**src/rtl/board_drawer.sv**
```systemverilog
`default_nettype none
// ============================================================================
// Module  : board_drawer
// Purpose : Handshaked full-board redraw; walks 64 cells, one square per cell,
//           cursor cell outlined in red.
// Rev     : 1.0  initial release
// ============================================================================
module board_drawer #(
  parameter int CELL_PITCH = 13,
  parameter int DISK_SIZE  = 11,
  parameter int X0         = 8,
  parameter int Y0         = 8
) (
  input  logic       clock,
  input  logic       resetn,
  input  logic       start,
  input  logic [2:0] cursor_x,
  input  logic [2:0] cursor_y,
  input  logic       cursor_en,
  output logic [2:0] rd_x,
  output logic [2:0] rd_y,
  input  logic [1:0] rd_q,
  output logic [7:0] x_plot,
  output logic [6:0] y_plot,
  output logic [2:0] colour,
  output logic       plot,
  output logic       busy,
  output logic       done
);

  localparam int              PW     = $clog2(DISK_SIZE);
  localparam logic [PW-1:0]   c_PMAX = PW'(DISK_SIZE - 1);

  typedef enum logic [1:0] {
    S_IDLE  = 2'd0,
    S_FETCH = 2'd1,
    S_DRAW  = 2'd2,
    S_DONE  = 2'd3
  } state_t;

  state_t          r_state;
  logic [5:0]      r_cell;
  logic [PW-1:0]   r_px;
  logic [PW-1:0]   r_py;
  logic [1:0]      r_val;
  logic            r_curs;

  logic [2:0]      w_col;
  logic [2:0]      w_row;
  logic            w_edge;
  logic [7:0]      w_x;
  logic [6:0]      w_y;

  assign w_col = r_cell[2:0];
  assign w_row = r_cell[5:3];

  always_ff @(posedge clock or negedge resetn) begin
    if (!resetn) begin
      r_state <= S_IDLE;
      r_cell  <= 6'd0;
      r_px    <= '0;
      r_py    <= '0;
      r_val   <= 2'd0;
      r_curs  <= 1'b0;
    end else begin
      case (r_state)
        S_IDLE: begin
          if (start) begin
            r_state <= S_FETCH;
            r_cell  <= 6'd0;
            r_px    <= '0;
            r_py    <= '0;
          end
        end
        S_FETCH: begin
          // Cell contents and cursor match are frozen here for the whole square.
          r_val   <= rd_q;
          r_curs  <= cursor_en && (cursor_x == w_col) && (cursor_y == w_row);
          r_state <= S_DRAW;
        end
        S_DRAW: begin
          if (r_px == c_PMAX) begin
            r_px <= '0;
            if (r_py == c_PMAX) begin
              r_py <= '0;
              if (r_cell == 6'd63) begin
                r_state <= S_DONE;
              end else begin
                r_cell  <= r_cell + 6'd1;
                r_state <= S_FETCH;
              end
            end else begin
              r_py <= r_py + 1'b1;
            end
          end else begin
            r_px <= r_px + 1'b1;
          end
        end
        default: r_state <= S_IDLE;
      endcase
    end
  end

  assign busy = (r_state != S_IDLE);
  assign done = (r_state == S_DONE);
  assign plot = (r_state == S_DRAW);
  assign rd_x = busy ? w_col : 3'd0;
  assign rd_y = busy ? w_row : 3'd0;

  // Sums formed at 9 bits; the parameter limits keep the result on screen.
  assign w_x = 8'(9'(X0) + 9'(w_col) * 9'(CELL_PITCH) + 9'(r_px));
  assign w_y = 7'(9'(Y0) + 9'(w_row) * 9'(CELL_PITCH) + 9'(r_py));
  assign w_edge = (r_px == '0) || (r_py == '0) || (r_px == c_PMAX) || (r_py == c_PMAX);

  assign x_plot = plot ? w_x : 8'd0;
  assign y_plot = plot ? w_y : 7'd0;

  always_comb begin
    colour = 3'b000;
    if (plot) begin
      if (r_curs && w_edge)  colour = 3'b100;
      else if (r_val == 2'd2) colour = 3'b000;
      else if (r_val == 2'd3) colour = 3'b111;
      else                    colour = 3'b010;
    end
  end

endmodule
`default_nettype wire
```
**config.mk**
```make
export PLATFORM = asap7
export DESIGN_NAME = board_drawer
export DESIGN_NICKNAME = d
export VERILOG_FILES = /design/src/rtl/board_drawer.sv
export SDC_FILE = /design/constraint.sdc
export NUM_CORES = 1
export LEC_CHECK = 0
export ABC_AREA = 1
export BUFFER_PORTS_ARGS = -buffer_cell BUFx2_ASAP7_75t_R
export CAP_MARGIN = 20
export CORE_MARGIN = 1.2
export CORE_UTILIZATION = 45
export CORNER = TC
export CTS_CLUSTER_DIAMETER = 20
export DETAILED_ROUTE_END_ITERATION = 10
export HOLD_SLACK_MARGIN = 8.0
export PLACE_DENSITY = 0.7
export RECOVER_POWER = 100
export SYNTH_ARGS = -nofsm -noshare
export SYNTH_HDL_FRONTEND = slang
export SYNTH_SLANG_ARGS = --single-unit
export TNS_END_PERCENT = 100
```
**constraint.sdc**
```tcl
# times in ps, capacitances in fF
create_clock -name clock -period 1130 [get_ports clock]
set_input_delay 339 -clock clock [delete_from_list [all_inputs] [get_ports clock]]
set_output_delay 339 -clock clock [all_outputs]
set_load 0.5 [all_outputs]
```
# Word-level counts from Yosys, hierarchy flattened
# Cells that the tools add are included.
# W data, S select, Z words.
[word_totals]
elab_cells = 68
ff_bits = 19
out_inout_bits = 27
input_bits = 12
[op_classes]
add_sub_neg = 7
eq_ne = 14
n_mux = 24
reduce_logical = 15
n_mul = 2
[op_table]
columns = ["operator", "n"]
rows = [
  ["$mux W6", 4],
  ["$mux W3", 6],
  ["$mux W4", 4],
  ["$pmux W4 S2", 2],
  ["$mul A3 B4 Y7 const B", 2],
  ["$pmux W6 S2", 1],
  ["$add A4 B1 Y4 const B", 2],
  ["$add A4 B7 Y8 const A", 1],
  ["$add A8 B4 Y8", 1],
  ["$eq A2 B2 Y1 const B", 4],
  ["$eq A4 B4 Y1 const B", 2],
  ["$logic_not A4 Y1", 2],
  ["$mux W2", 4],
  ["$mux W8", 1],
  ["$add A4 B7 Y7 const A", 1],
  ["$add A7 B4 Y7", 1],
  ["$mux W7", 1],
  ["$add A6 B1 Y6 const B", 1],
  ["$eq A3 B3 Y1", 2],
  ["$eq A6 B6 Y1 const B", 1],
  ["$pmux W2 S3", 1],
  ["$reduce_and A3 Y1", 2],
  ["$reduce_and A5 Y1", 1],
  ["$ne A2 B1 Y1 const B", 2],
  ["7 further kinds", 13],
]

# Depth between registers and ports, before layout
# Gate-level depths: netlist of the first run.
[logic_depth]
ltp_word = 7
mapped_depth = 12
mapped_depth_nobuf = 11

# Worst setup path before layout of the first run
# OpenSTA, ideal clock, no wires.
[synth_path]
path_type = "reg-to-output"
from = "register r_cell[5]"
to = "output port y_plot[5]"
t_required_ps = 791.0
arrival_time_ps = 360.9
setup_slack_ps = 430.1
path_buffers = 1
stages_incl_launch_ff = 13
cell_sequence = "DFFASRHQNx1 BUFx2 XOR2x2 NOR2x1 AO21x1 FAx1 INVx1 FAx1 INVx1 FAx1 XOR2x2 OR3x1 AND3x1"
[synth_between]
elab_chain_cells = 4
[synth_lines]
columns = ["element", "line", "source"]
rows = [
  ["from (decl)", "42", "logic [5:0] r_cell;"],
  ["from (signal assigned)", "89", "r_cell <= r_cell + 6'd1;"],
  ["$mul A3 B4 Y7", "112", "assign w_y = 7'(9'(Y0) + 9'(w_row) * 9'(CELL_PITCH) + 9'(r_py));"],
  ["$add A4 B7 Y7", "112", ""],
  ["$add A7 B4 Y7", "112", ""],
  ["$mux W7", "116", "assign y_plot = plot ? w_y : 7'd0;"],
  ["to (decl)", "24", "output logic [6:0] y_plot,"],
]
# No other way between the ends.

# Worst setup path after layout of the first run
[layout_path]
from = "register r_cell[4]"
to = "output port y_plot[5]"
# The elaborated chain is that of the path after synthesis.

==> results.toml, run 1 <==
[synth]
ys_seq_area_share_pct = 23.4
yosys_warnings = 1
synth.distinct_cells = 34
synth_comb_area_leader = "simple AND/OR/NAND/NOR gates"
synthAdderAreaFrac_pct = 4.84
synth-simple-area-share_pct = 35.5
synth_xor_area_share_pct = 9.40
syn_avg_cell_area_um2 = 0.121
synth-compound-area-share_pct = 15.8
syn_inst = 253
synth_seq_cells = 19
syn_area_um2 = 30.7

[sta]
fin_skew_ps = 3.98
worst_pin_slew_ps = 184
whs_ps = 69.5
drv_slew = 0
grt_setup_unrepaired = "no"
fin_crit_sh_pct = 72.8
finalCriticalPeriod_ps = 822
final.setup.tns_ps = 0
fmax_mhz = 1220
setup_slack_ps = 308
max_slew_margin_pct = 42.5
setup_viol = 0
hold_violations = 0

[setup_path]
worstPathArrival_ps = 483
r2r_setup_slack_ps = 755
cp_slowest_stage_delay_ps = 106
crit_buf_inv = 3
path_cells = "XOR2x2, NOR2x1, AO21x1, FAx1, INVx1, FAx1, INVx1, FAx1, XOR2x2, OR3x1, AND3x1, BUFx2"
crit_family = "flip-flops"
start_kind = "register"
path_common_cell = "FAx1"
slowest_stage = "DFFASRHQNx1"
cp_max_fo = 10
required_ps = 791
cp-end-kind = "output pin"
critPathKind = "reg -> out"

[grt]
grt_pass1_vias = 2006
grt_pass1_wl_um = 966
grt_max_degree = 20
grt_util_all_layers_pct = 6.50
grt.overflow.total = 0

[clock_tree]
cts.root.buffer_cell = "BUFx2"
ctsHoldBuffers = 0
cts_setup_buffers = 0
insertion_delay_ps = 47
cts.sinks = 19
path_clk_slew_ps = 37
cts_resized = 0
cts_buffers = 3
cts_tree = "built"
clk_path_buf_depth = 2
htreeDepth = 1

[layout]
layout-drive-gt1-share_pct = 30.2
layout_commonest_cell = "BUFx2"
diodes = 0
finalNetCount = 317
area_growth_pct = 12.8
final_cell_mix = "BUFx2, NOR2x1, NAND2x1, INVx1"

[drt]
vias = 2141
drc = 0
totalWireLength_um = 588
detail_route.wl_per_cell_um = 1.64
firstDrtPassIters = 4
viasPerCell = 5.98
final_antenna_net_count = 0
drt_iter0_markers = 33

[floorplanning]
boundaryPins = 39
core_area_um2 = 66.5
die_y_um = 10.7
dieArea_um2 = 114
die_w_um = 10.7
initial_core_util_pct = 46.2
row_count = 30

[pwr]
leakagePower_nw = 23.7
power_density_nw_per_um2 = 7770
power_w = 0.000269
peakVddDrop_mv = 1.61

[outcome]
outcome = "finished, final reports clean"

[place]
gp_congestion = 0.587
dp_hpwl_um = 468
port_buffers = 37
pre_cts_ws_ps = 367

[run]
max-cap-violations = 0

[worst_hold_path]
hp-class = "reg -> reg"
## final cells by class
type / instances / area, um2
sequential: 19 / 7.20
multi-input combinational: 180 / 19.9
inverter: 38 / 1.81
fill: 372 / 31.8
tie: 20 / 0.875
timing repair buffer: 37 / 2.70
clock buffer: 4 / 0.423
tap: 60 / 1.75
## per-stage QoR
step                instance area, um2  cells  utilization, %
global route                      34.6    358            52.1
detailed placement                34.5    354            51.8
finish                            34.6    358            52.1
global placement                  34.5    354            51.8
floorplan                         31.5    271               -
CTS                               34.9    358            52.5
## kinds of logic (layout without fill, tap and decap cells)
family                   after synthesis  in the layout
flip-flops                            19             19
AND/OR/NAND/NOR                      109            109
buffers and inverters                 52             79
other                                  2             20
XOR/XNOR                              18             18
adder cells (fa/ha/maj)                8              8
AO/OA/AOI/OAI                         45             45
## final timing paths
check / depth (start not counted) / from / endpoint
min in group asynchronous: 1 / resetn / r_px[2]$_DFFE_PN0P_
hold reg to reg: 2 / r_curs$_DFFE_PN0P_ / r_curs$_DFFE_PN0P_
setup / recovery: 12 / r_cell[4]$_DFFE_PN0P_ / y_plot[5]
hold / removal: 2 / r_curs$_DFFE_PN0P_ / r_curs$_DFFE_PN0P_
setup reg to reg: 5 / r_state[0]$_DFFE_PN0P_ / r_py[2]$_DFFE_PN0P_
max in group asynchronous: 1 / resetn / r_cell[3]$_DFFE_PN0P_
## registers in the layout (all words and copies together) (netlist names)
name     cells
r_state      2
r_cell       6
r_val        2
r_py         4
r_curs       1
r_px         4
## metal layers
| metal | GRT usage (%) | vias up | wire, um |
|---|---|---|---|
| M1 | - | 842 | - |
| M2 | 16.5 | 1161 | 251 |
| M3 | 11.8 | 121 | 258 |
| M4 | 1.72 | 17 | 61 |
| M5 | 1.67 | 0 | 16 |
| M6 | 0 | 0 | 0 |
| M7 | 0 | - | 0 |
## worst min-delay path: cells and delay by family (launching register included)
family / cells / cell delay [ps]
AOI/OAI and AO/OA: 2 / 27
DFF: 1 / 63
## report_power, final
| part | total, W | internal [W] | switching, W |
|---|---|---|---|
| logic | 0.000204 | 0.000109 | 0.0000943 |
| registers | 0.0000522 | 0.0000318 | 0.0000204 |
| clock network | 0.0000133 | 0.00000645 | 0.00000684 |
| total | 0.000269 | 0.000148 | 0.000122 |
## cells in the mapped netlist, drive strengths merged
| master | number | area share (%) |
|---|---|---|
| AND2 | 13 | 3.7 |
| AND3 | 8 | 2.3 |
| AO21 | 14 | 4.0 |
| AO22 | 1 | 0.43 |
| AO32 | 2 | 0.76 |
| AOI21 | 15 | 5.7 |
| AOI211 | 1 | 0.57 |
| BUF | 14 | 4.8 |
| DFFASRHQN | 19 | 23 |
| FA | 6 | 4.0 |
| INV | 38 | 5.9 |
| MAJ | 2 | 0.85 |
| NAND2 | 33 | 9.6 |
| NAND3 | 3 | 2.4 |
| NOR2 | 35 | 11 |
| NOR3 | 8 | 4.2 |
| OA21 | 5 | 1.7 |
| OA211 | 1 | 0.38 |
| OAI21 | 6 | 2.3 |
| OR2 | 1 | 0.28 |
| OR3 | 7 | 2.0 |
| OR4 | 1 | 0.33 |
| TIEHI | 1 | 0.14 |
| TIELO | 1 | 0.14 |
| XNOR2 | 6 | 3.1 |
| XOR2 | 12 | 6.3 |
No activity file was read; power rests on OpenSTA's default activity.
==> run 2: changes to the inputs <==
Settings changed: PLACE_DENSITY 0.7 to 0.73.
Clock period 1130 ps to 740 ps, I/O delays scaled along.
==> results.toml, run 2 (synthesized netlist as in run 1, its figures left out) <==
[floorplanning]
core_area_um2 = 66.5
die_y_um = 10.7
dieArea_um2 = 114
boundaryPins = 39
die_w_um = 10.7
row_count = 30
initial_core_util_pct = 46.2

[sta]
finalCriticalPeriod_ps = 699
hold_violations = 0
setup_viol = 0
worst_pin_slew_ps = 188
max_slew_margin_pct = 41.2
drv_slew = 0
fmax_mhz = 1430
grt_setup_unrepaired = "no"
whs_ps = 69.7
fin_skew_ps = 4.25
fin_crit_sh_pct = 94.4
final.setup.tns_ps = 0

[place]
dp_hpwl_um = 465
port_buffers = 37
gp_congestion = 0.583
dp.cells = 354

[setup_path]
crit_family = "flip-flops"
r2r_setup_slack_ps = 360
required_ps = 518
path_cells = "XOR2x2, NOR2x1, AO21x1, FAx1, INVx1, FAx1, INVx1, FAx1, XOR2x2, OR3x1, AND3x1, BUFx2"
path_common_cell = "FAx1"
cp-end-kind = "output pin"
startpoint = "r_cell[4]$_DFFE_PN0P_"
r2r_start = "r_state[0]$_DFFE_PN0P_"
slowest_stage = "DFFASRHQNx1"
cp_max_fo = 10
crit_buf_inv = 3
cp_slowest_stage_delay_ps = 106
worstPathArrival_ps = 477
critPathKind = "reg -> out"
start_kind = "register"

[grt]
grt.overflow.total = 0
grt_max_degree = 20
grt_pass1_wl_um = 970
grt_util_all_layers_pct = 6.54
grt_pass1_vias = 2119

[layout]
largest_register = "r_cell"
top_regs = "r_cell (6), r_px (4), r_py (4)"
final_cell_mix = "BUFx2, NOR2x1, NAND2x1, INVx1"
seqCellArea_um2 = 7.20
layout_commonest_cell = "BUFx2"
area_growth_pct = 12.6
multi_input_area_um2 = 19.9
layout-drive-gt1-share_pct = 30.9
n_fill_cell = 392
finalNetCount = 317
diodes = 0
final_cells = 358
final_util_pct = 52.0
largest_reg_flops = 6

[clock_tree]
cts_resized = 0
cts_setup_buffers = 0
cts_tree = "built"
cts_buffers = 3
clk_path_buf_depth = 2
cts.sinks = 19
path_clk_slew_ps = 34
ctsHoldBuffers = 0
htreeDepth = 1
cts.root.buffer_cell = "BUFx2"
insertion_delay_ps = 47

[drt]
firstDrtPassIters = 3
wl_m4_um = 74
vias = 2190
wl_m3_um = 269
final_antenna_net_count = 0
wl_m2_um = 229
drt_iter0_markers = 38
drc = 0
viasPerCell = 6.12
top_layer_used = "M5"
detail_route.wl_per_cell_um = 1.64
totalWireLength_um = 586

[pwr]
power_density_nw_per_um2 = 11800
leakagePower_nw = 23.6
peakVddDrop_mv = 2.74
power_w = 0.000407

[outcome]
outcome = "finished, final reports clean"

[worst_hold_path]
holdCritStartpoint = "r_curs$_DFFE_PN0P_"
hp-class = "reg -> reg"

[run]
max-cap-violations = 0
-- run 2: cell types whose count changed in the layout (fill, tap and decap cells not counted) --
cell / before / now
BUFx10: 1 / 0
INVx2: 4 / 5
NAND2x1: 33 / 32
BUFx2: 40 / 41
NAND2x2: 0 / 1
INVx1: 32 / 31
-- run 2: per-layer routing --
| metal | GRT usage (%) | vias to the layer above |
|---|---|---|
| M6 | 0 | 0 |
| M1 | - | 842 |
| M3 | 12.5 | 121 |
| M5 | 1.79 | 0 |
| M2 | 15.4 | 1220 |
| M7 | 0 | - |
| M4 | 2.26 | 7 |
-- run 2: final cells by class --
class	count	share of cell area, %
inverter	38	5.27
multi-input combinational	180	57.7
timing repair buffer	37	7.80
clock buffer	4	0.843
tie	20	2.53
tap	60	5.06
sequential	19	20.8
-- run 2: stage by stage --
step | setup slack [ps] | cell area, um2
6_report | 41.4 | 34.6
5_1_grt | 21.5 | 34.6
4_1_cts | 38.4 | 34.8
3_5_place_dp | 97.9 | 34.5
3_3_place_gp | 105 | 34.5
2_1_floorplan | 157 | 31.5
-- run 2: path summary, 6_finish.rpt --
| kind | to | depth (start not counted) |
|---|---|---|
| max | y_plot[5] | 12 |
| min | r_curs$_DFFE_PN0P_ | 2 |
| max reg2reg | r_py[2]$_DFFE_PN0P_ | 5 |
| min reg2reg | r_curs$_DFFE_PN0P_ | 2 |
| max in group asynchronous | r_px[2]$_DFFE_PN0P_ | 1 |
| min in group asynchronous | r_val[1]$_DFFE_PN0P_ | 1 |
-- run 2: where the power goes --
| part | switching (W) | internal [W] |
|---|---|---|
| Clock | 0.00000965 | 0.00000553 |
| Combinational | 0.000145 | 0.000167 |
| Sequential | 0.0000315 | 0.0000486 |
-- run 2: worst reg2reg max path: cells and delay by family (launching register included) --
kind / cells / stage delay (ps)
AO/OA/AOI/OAI: 2 / 74
AND/OR/NAND/NOR: 3 / 183
flip-flops: 1 / 109
==> run 3: changes to the inputs <==
--- a/config.mk
+++ b/config.mk
@@ -18,2 +18,3 @@
 export RECOVER_POWER = 100
+export SLEW_MARGIN = 10
 export SYNTH_ARGS = -nofsm -noshare
==> constraint.sdc (replaced) <==
# times in ps, capacitances in fF
create_clock -name clock -period 740 [get_ports clock]
set_input_delay 111 -clock clock [delete_from_list [all_inputs] [get_ports clock]]
set_output_delay 111 -clock clock [all_outputs]
set_load 0.5 [all_outputs]
==> results.toml, run 3 (synthesized netlist as in run 1, its figures left out) <==
[clock_tree]
cts.sinks = 19
htreeDepth = 1
insertion_delay_ps = 47
cts_tree = "built"
clk_path_buf_depth = 2
ctsHoldBuffers = 0
path_clk_slew_ps = 35
cts.root.buffer_cell = "BUFx2"
cts_setup_buffers = 0
cts_buffers = 3
cts_resized = 0

[pwr]
power_w = 0.000408
peakVddDrop_mv = 2.86
leakagePower_nw = 23.6
power_density_nw_per_um2 = 11800

[setup_path]
crit_family = "flip-flops"
r2r_start = "r_state[0]$_DFFE_PN0P_"
cp-end-kind = "output pin"
path_cells = "XOR2x2, NOR2x1, AO21x1, FAx1, INVx1, FAx1, INVx1, FAx1, XOR2x2, OR3x1, AND3x1, BUFx2"
cp_slowest_stage_delay_ps = 106
reg2reg_depth = 5
cp_max_fo = 10
start_kind = "register"
r2r_setup_slack_ps = 360
slowest_stage = "DFFASRHQNx1"
critPathKind = "reg -> out"
reg2reg_to = "r_py[2]$_DFFE_PN0P_"
required_ps = 629
path_common_cell = "FAx1"
worstPathArrival_ps = 476
crit_buf_inv = 3

[sta]
worst_pin_slew_ps = 187
final.setup.tns_ps = 0
fin_crit_sh_pct = 79.3
fin_skew_ps = 4.64
finalCriticalPeriod_ps = 587
hold_violations = 0
setup_viol = 0
fmax_mhz = 1700
grt_setup_unrepaired = "no"
max_slew_margin_pct = 41.6
drv_slew = 0

[grt]
grt_pass1_wl_um = 975
grt_max_degree = 20
grt_util_all_layers_pct = 6.55
grt.overflow.total = 0
grt_pass1_vias = 2094

[floorplanning]
core_area_um2 = 66.5
initial_core_util_pct = 46.2
dieArea_um2 = 114
boundaryPins = 39
die_y_um = 10.7
row_count = 30
die_w_um = 10.7

[outcome]
outcome = "finished, final reports clean"

[layout]
area_growth_pct = 12.7
design_area_um2 = 34.6
final_cell_mix = "BUFx2, NOR2x1, INVx1, NAND2x1"
layout-drive-gt1-share_pct = 30.9
diodes = 0
multi_input_area_um2 = 20.0
largest_register = "r_cell"
seqCellArea_um2 = 7.20
top_regs = "r_cell (6), r_px (4), r_py (4)"
largest_reg_flops = 6
finalNetCount = 317
n_fill_cell = 371
layout_commonest_cell = "BUFx2"

[drt]
detail_route.wl_per_cell_um = 1.64
firstDrtPassIters = 2
drc = 0
final_antenna_net_count = 0
totalWireLength_um = 588
viasPerCell = 6.14
drt_iter0_markers = 25
vias = 2197

[place]
post_dp_cell_area_um2 = 34.5
dp_hpwl_um = 469
port_buffers = 37
gp_congestion = 0.583

[worst_hold_path]
hp-class = "in -> async"

[run]
max-cap-violations = 0
run 3: area by class of cell:
class / count / share of cell area (%)
Clock buffer: 4 / 0.842
Inverter: 38 / 5.22
Multi-Input combinational cell: 180 / 57.8
Sequential cell: 19 / 20.8
Tap cell: 60 / 5.05
Tie cell: 20 / 2.53
Timing Repair Buffer: 37 / 7.79
run 3: layer usage:
metal	routed length [um]	vias to the layer above	global-route usage [%]
M4	63	7	2.15
M7	0	-	0
M6	0	0	0
M2	235	1227	15.5
M1	-	842	-
M3	277	121	12.6
M5	12	0	1.67
run 3: worst max path at each step:
| stage | start | endpoint | slack (ps) | cells after the start |
|---|---|---|---|---|
| after detailed placement | r_cell[4]$_DFFE_PN0P_ | y_plot[5] | 210 | 12 |
| after global placement | r_cell[4]$_DFFE_PN0P_ | y_plot[5] | 217 | 12 |
| after global routing | r_cell[4]$_DFFE_PN0P_ | y_plot[5] | 131 | 12 |
| after CTS | r_cell[4]$_DFFE_PN0P_ | y_plot[5] | 151 | 12 |
| after floorplan | r_cell[5]$_DFFE_PN0P_ | y_plot[5] | 268 | 12 |
| final | r_cell[4]$_DFFE_PN0P_ | y_plot[5] | 153 | 12 |
run 3: through the flow:
stage / setup slack [ps] / cells / utilization, % / hold WS, ps
6_report: 153 / 358 / 52.1 / 67.6
3_5_place_dp: 210 / 354 / 51.8 / 72.2
2_1_floorplan: 268 / 271 / - / 68.8
5_1_grt: 131 / 358 / 52.1 / 69.3
3_3_place_gp: 217 / 354 / 51.8 / 72.6
4_1_cts: 151 / 358 / 52.3 / 68.6
run 3: power breakdown:
part	switching (W)	total [W]	internal (W)	leakage (nW)
combinational	0.000145	0.000312	0.000167	20.0
clock	0.00000962	0.0000152	0.00000553	0.273
sequential	0.0000315	0.0000801	0.0000486	3.31
total	0.000186	0.000408	0.000221	23.6
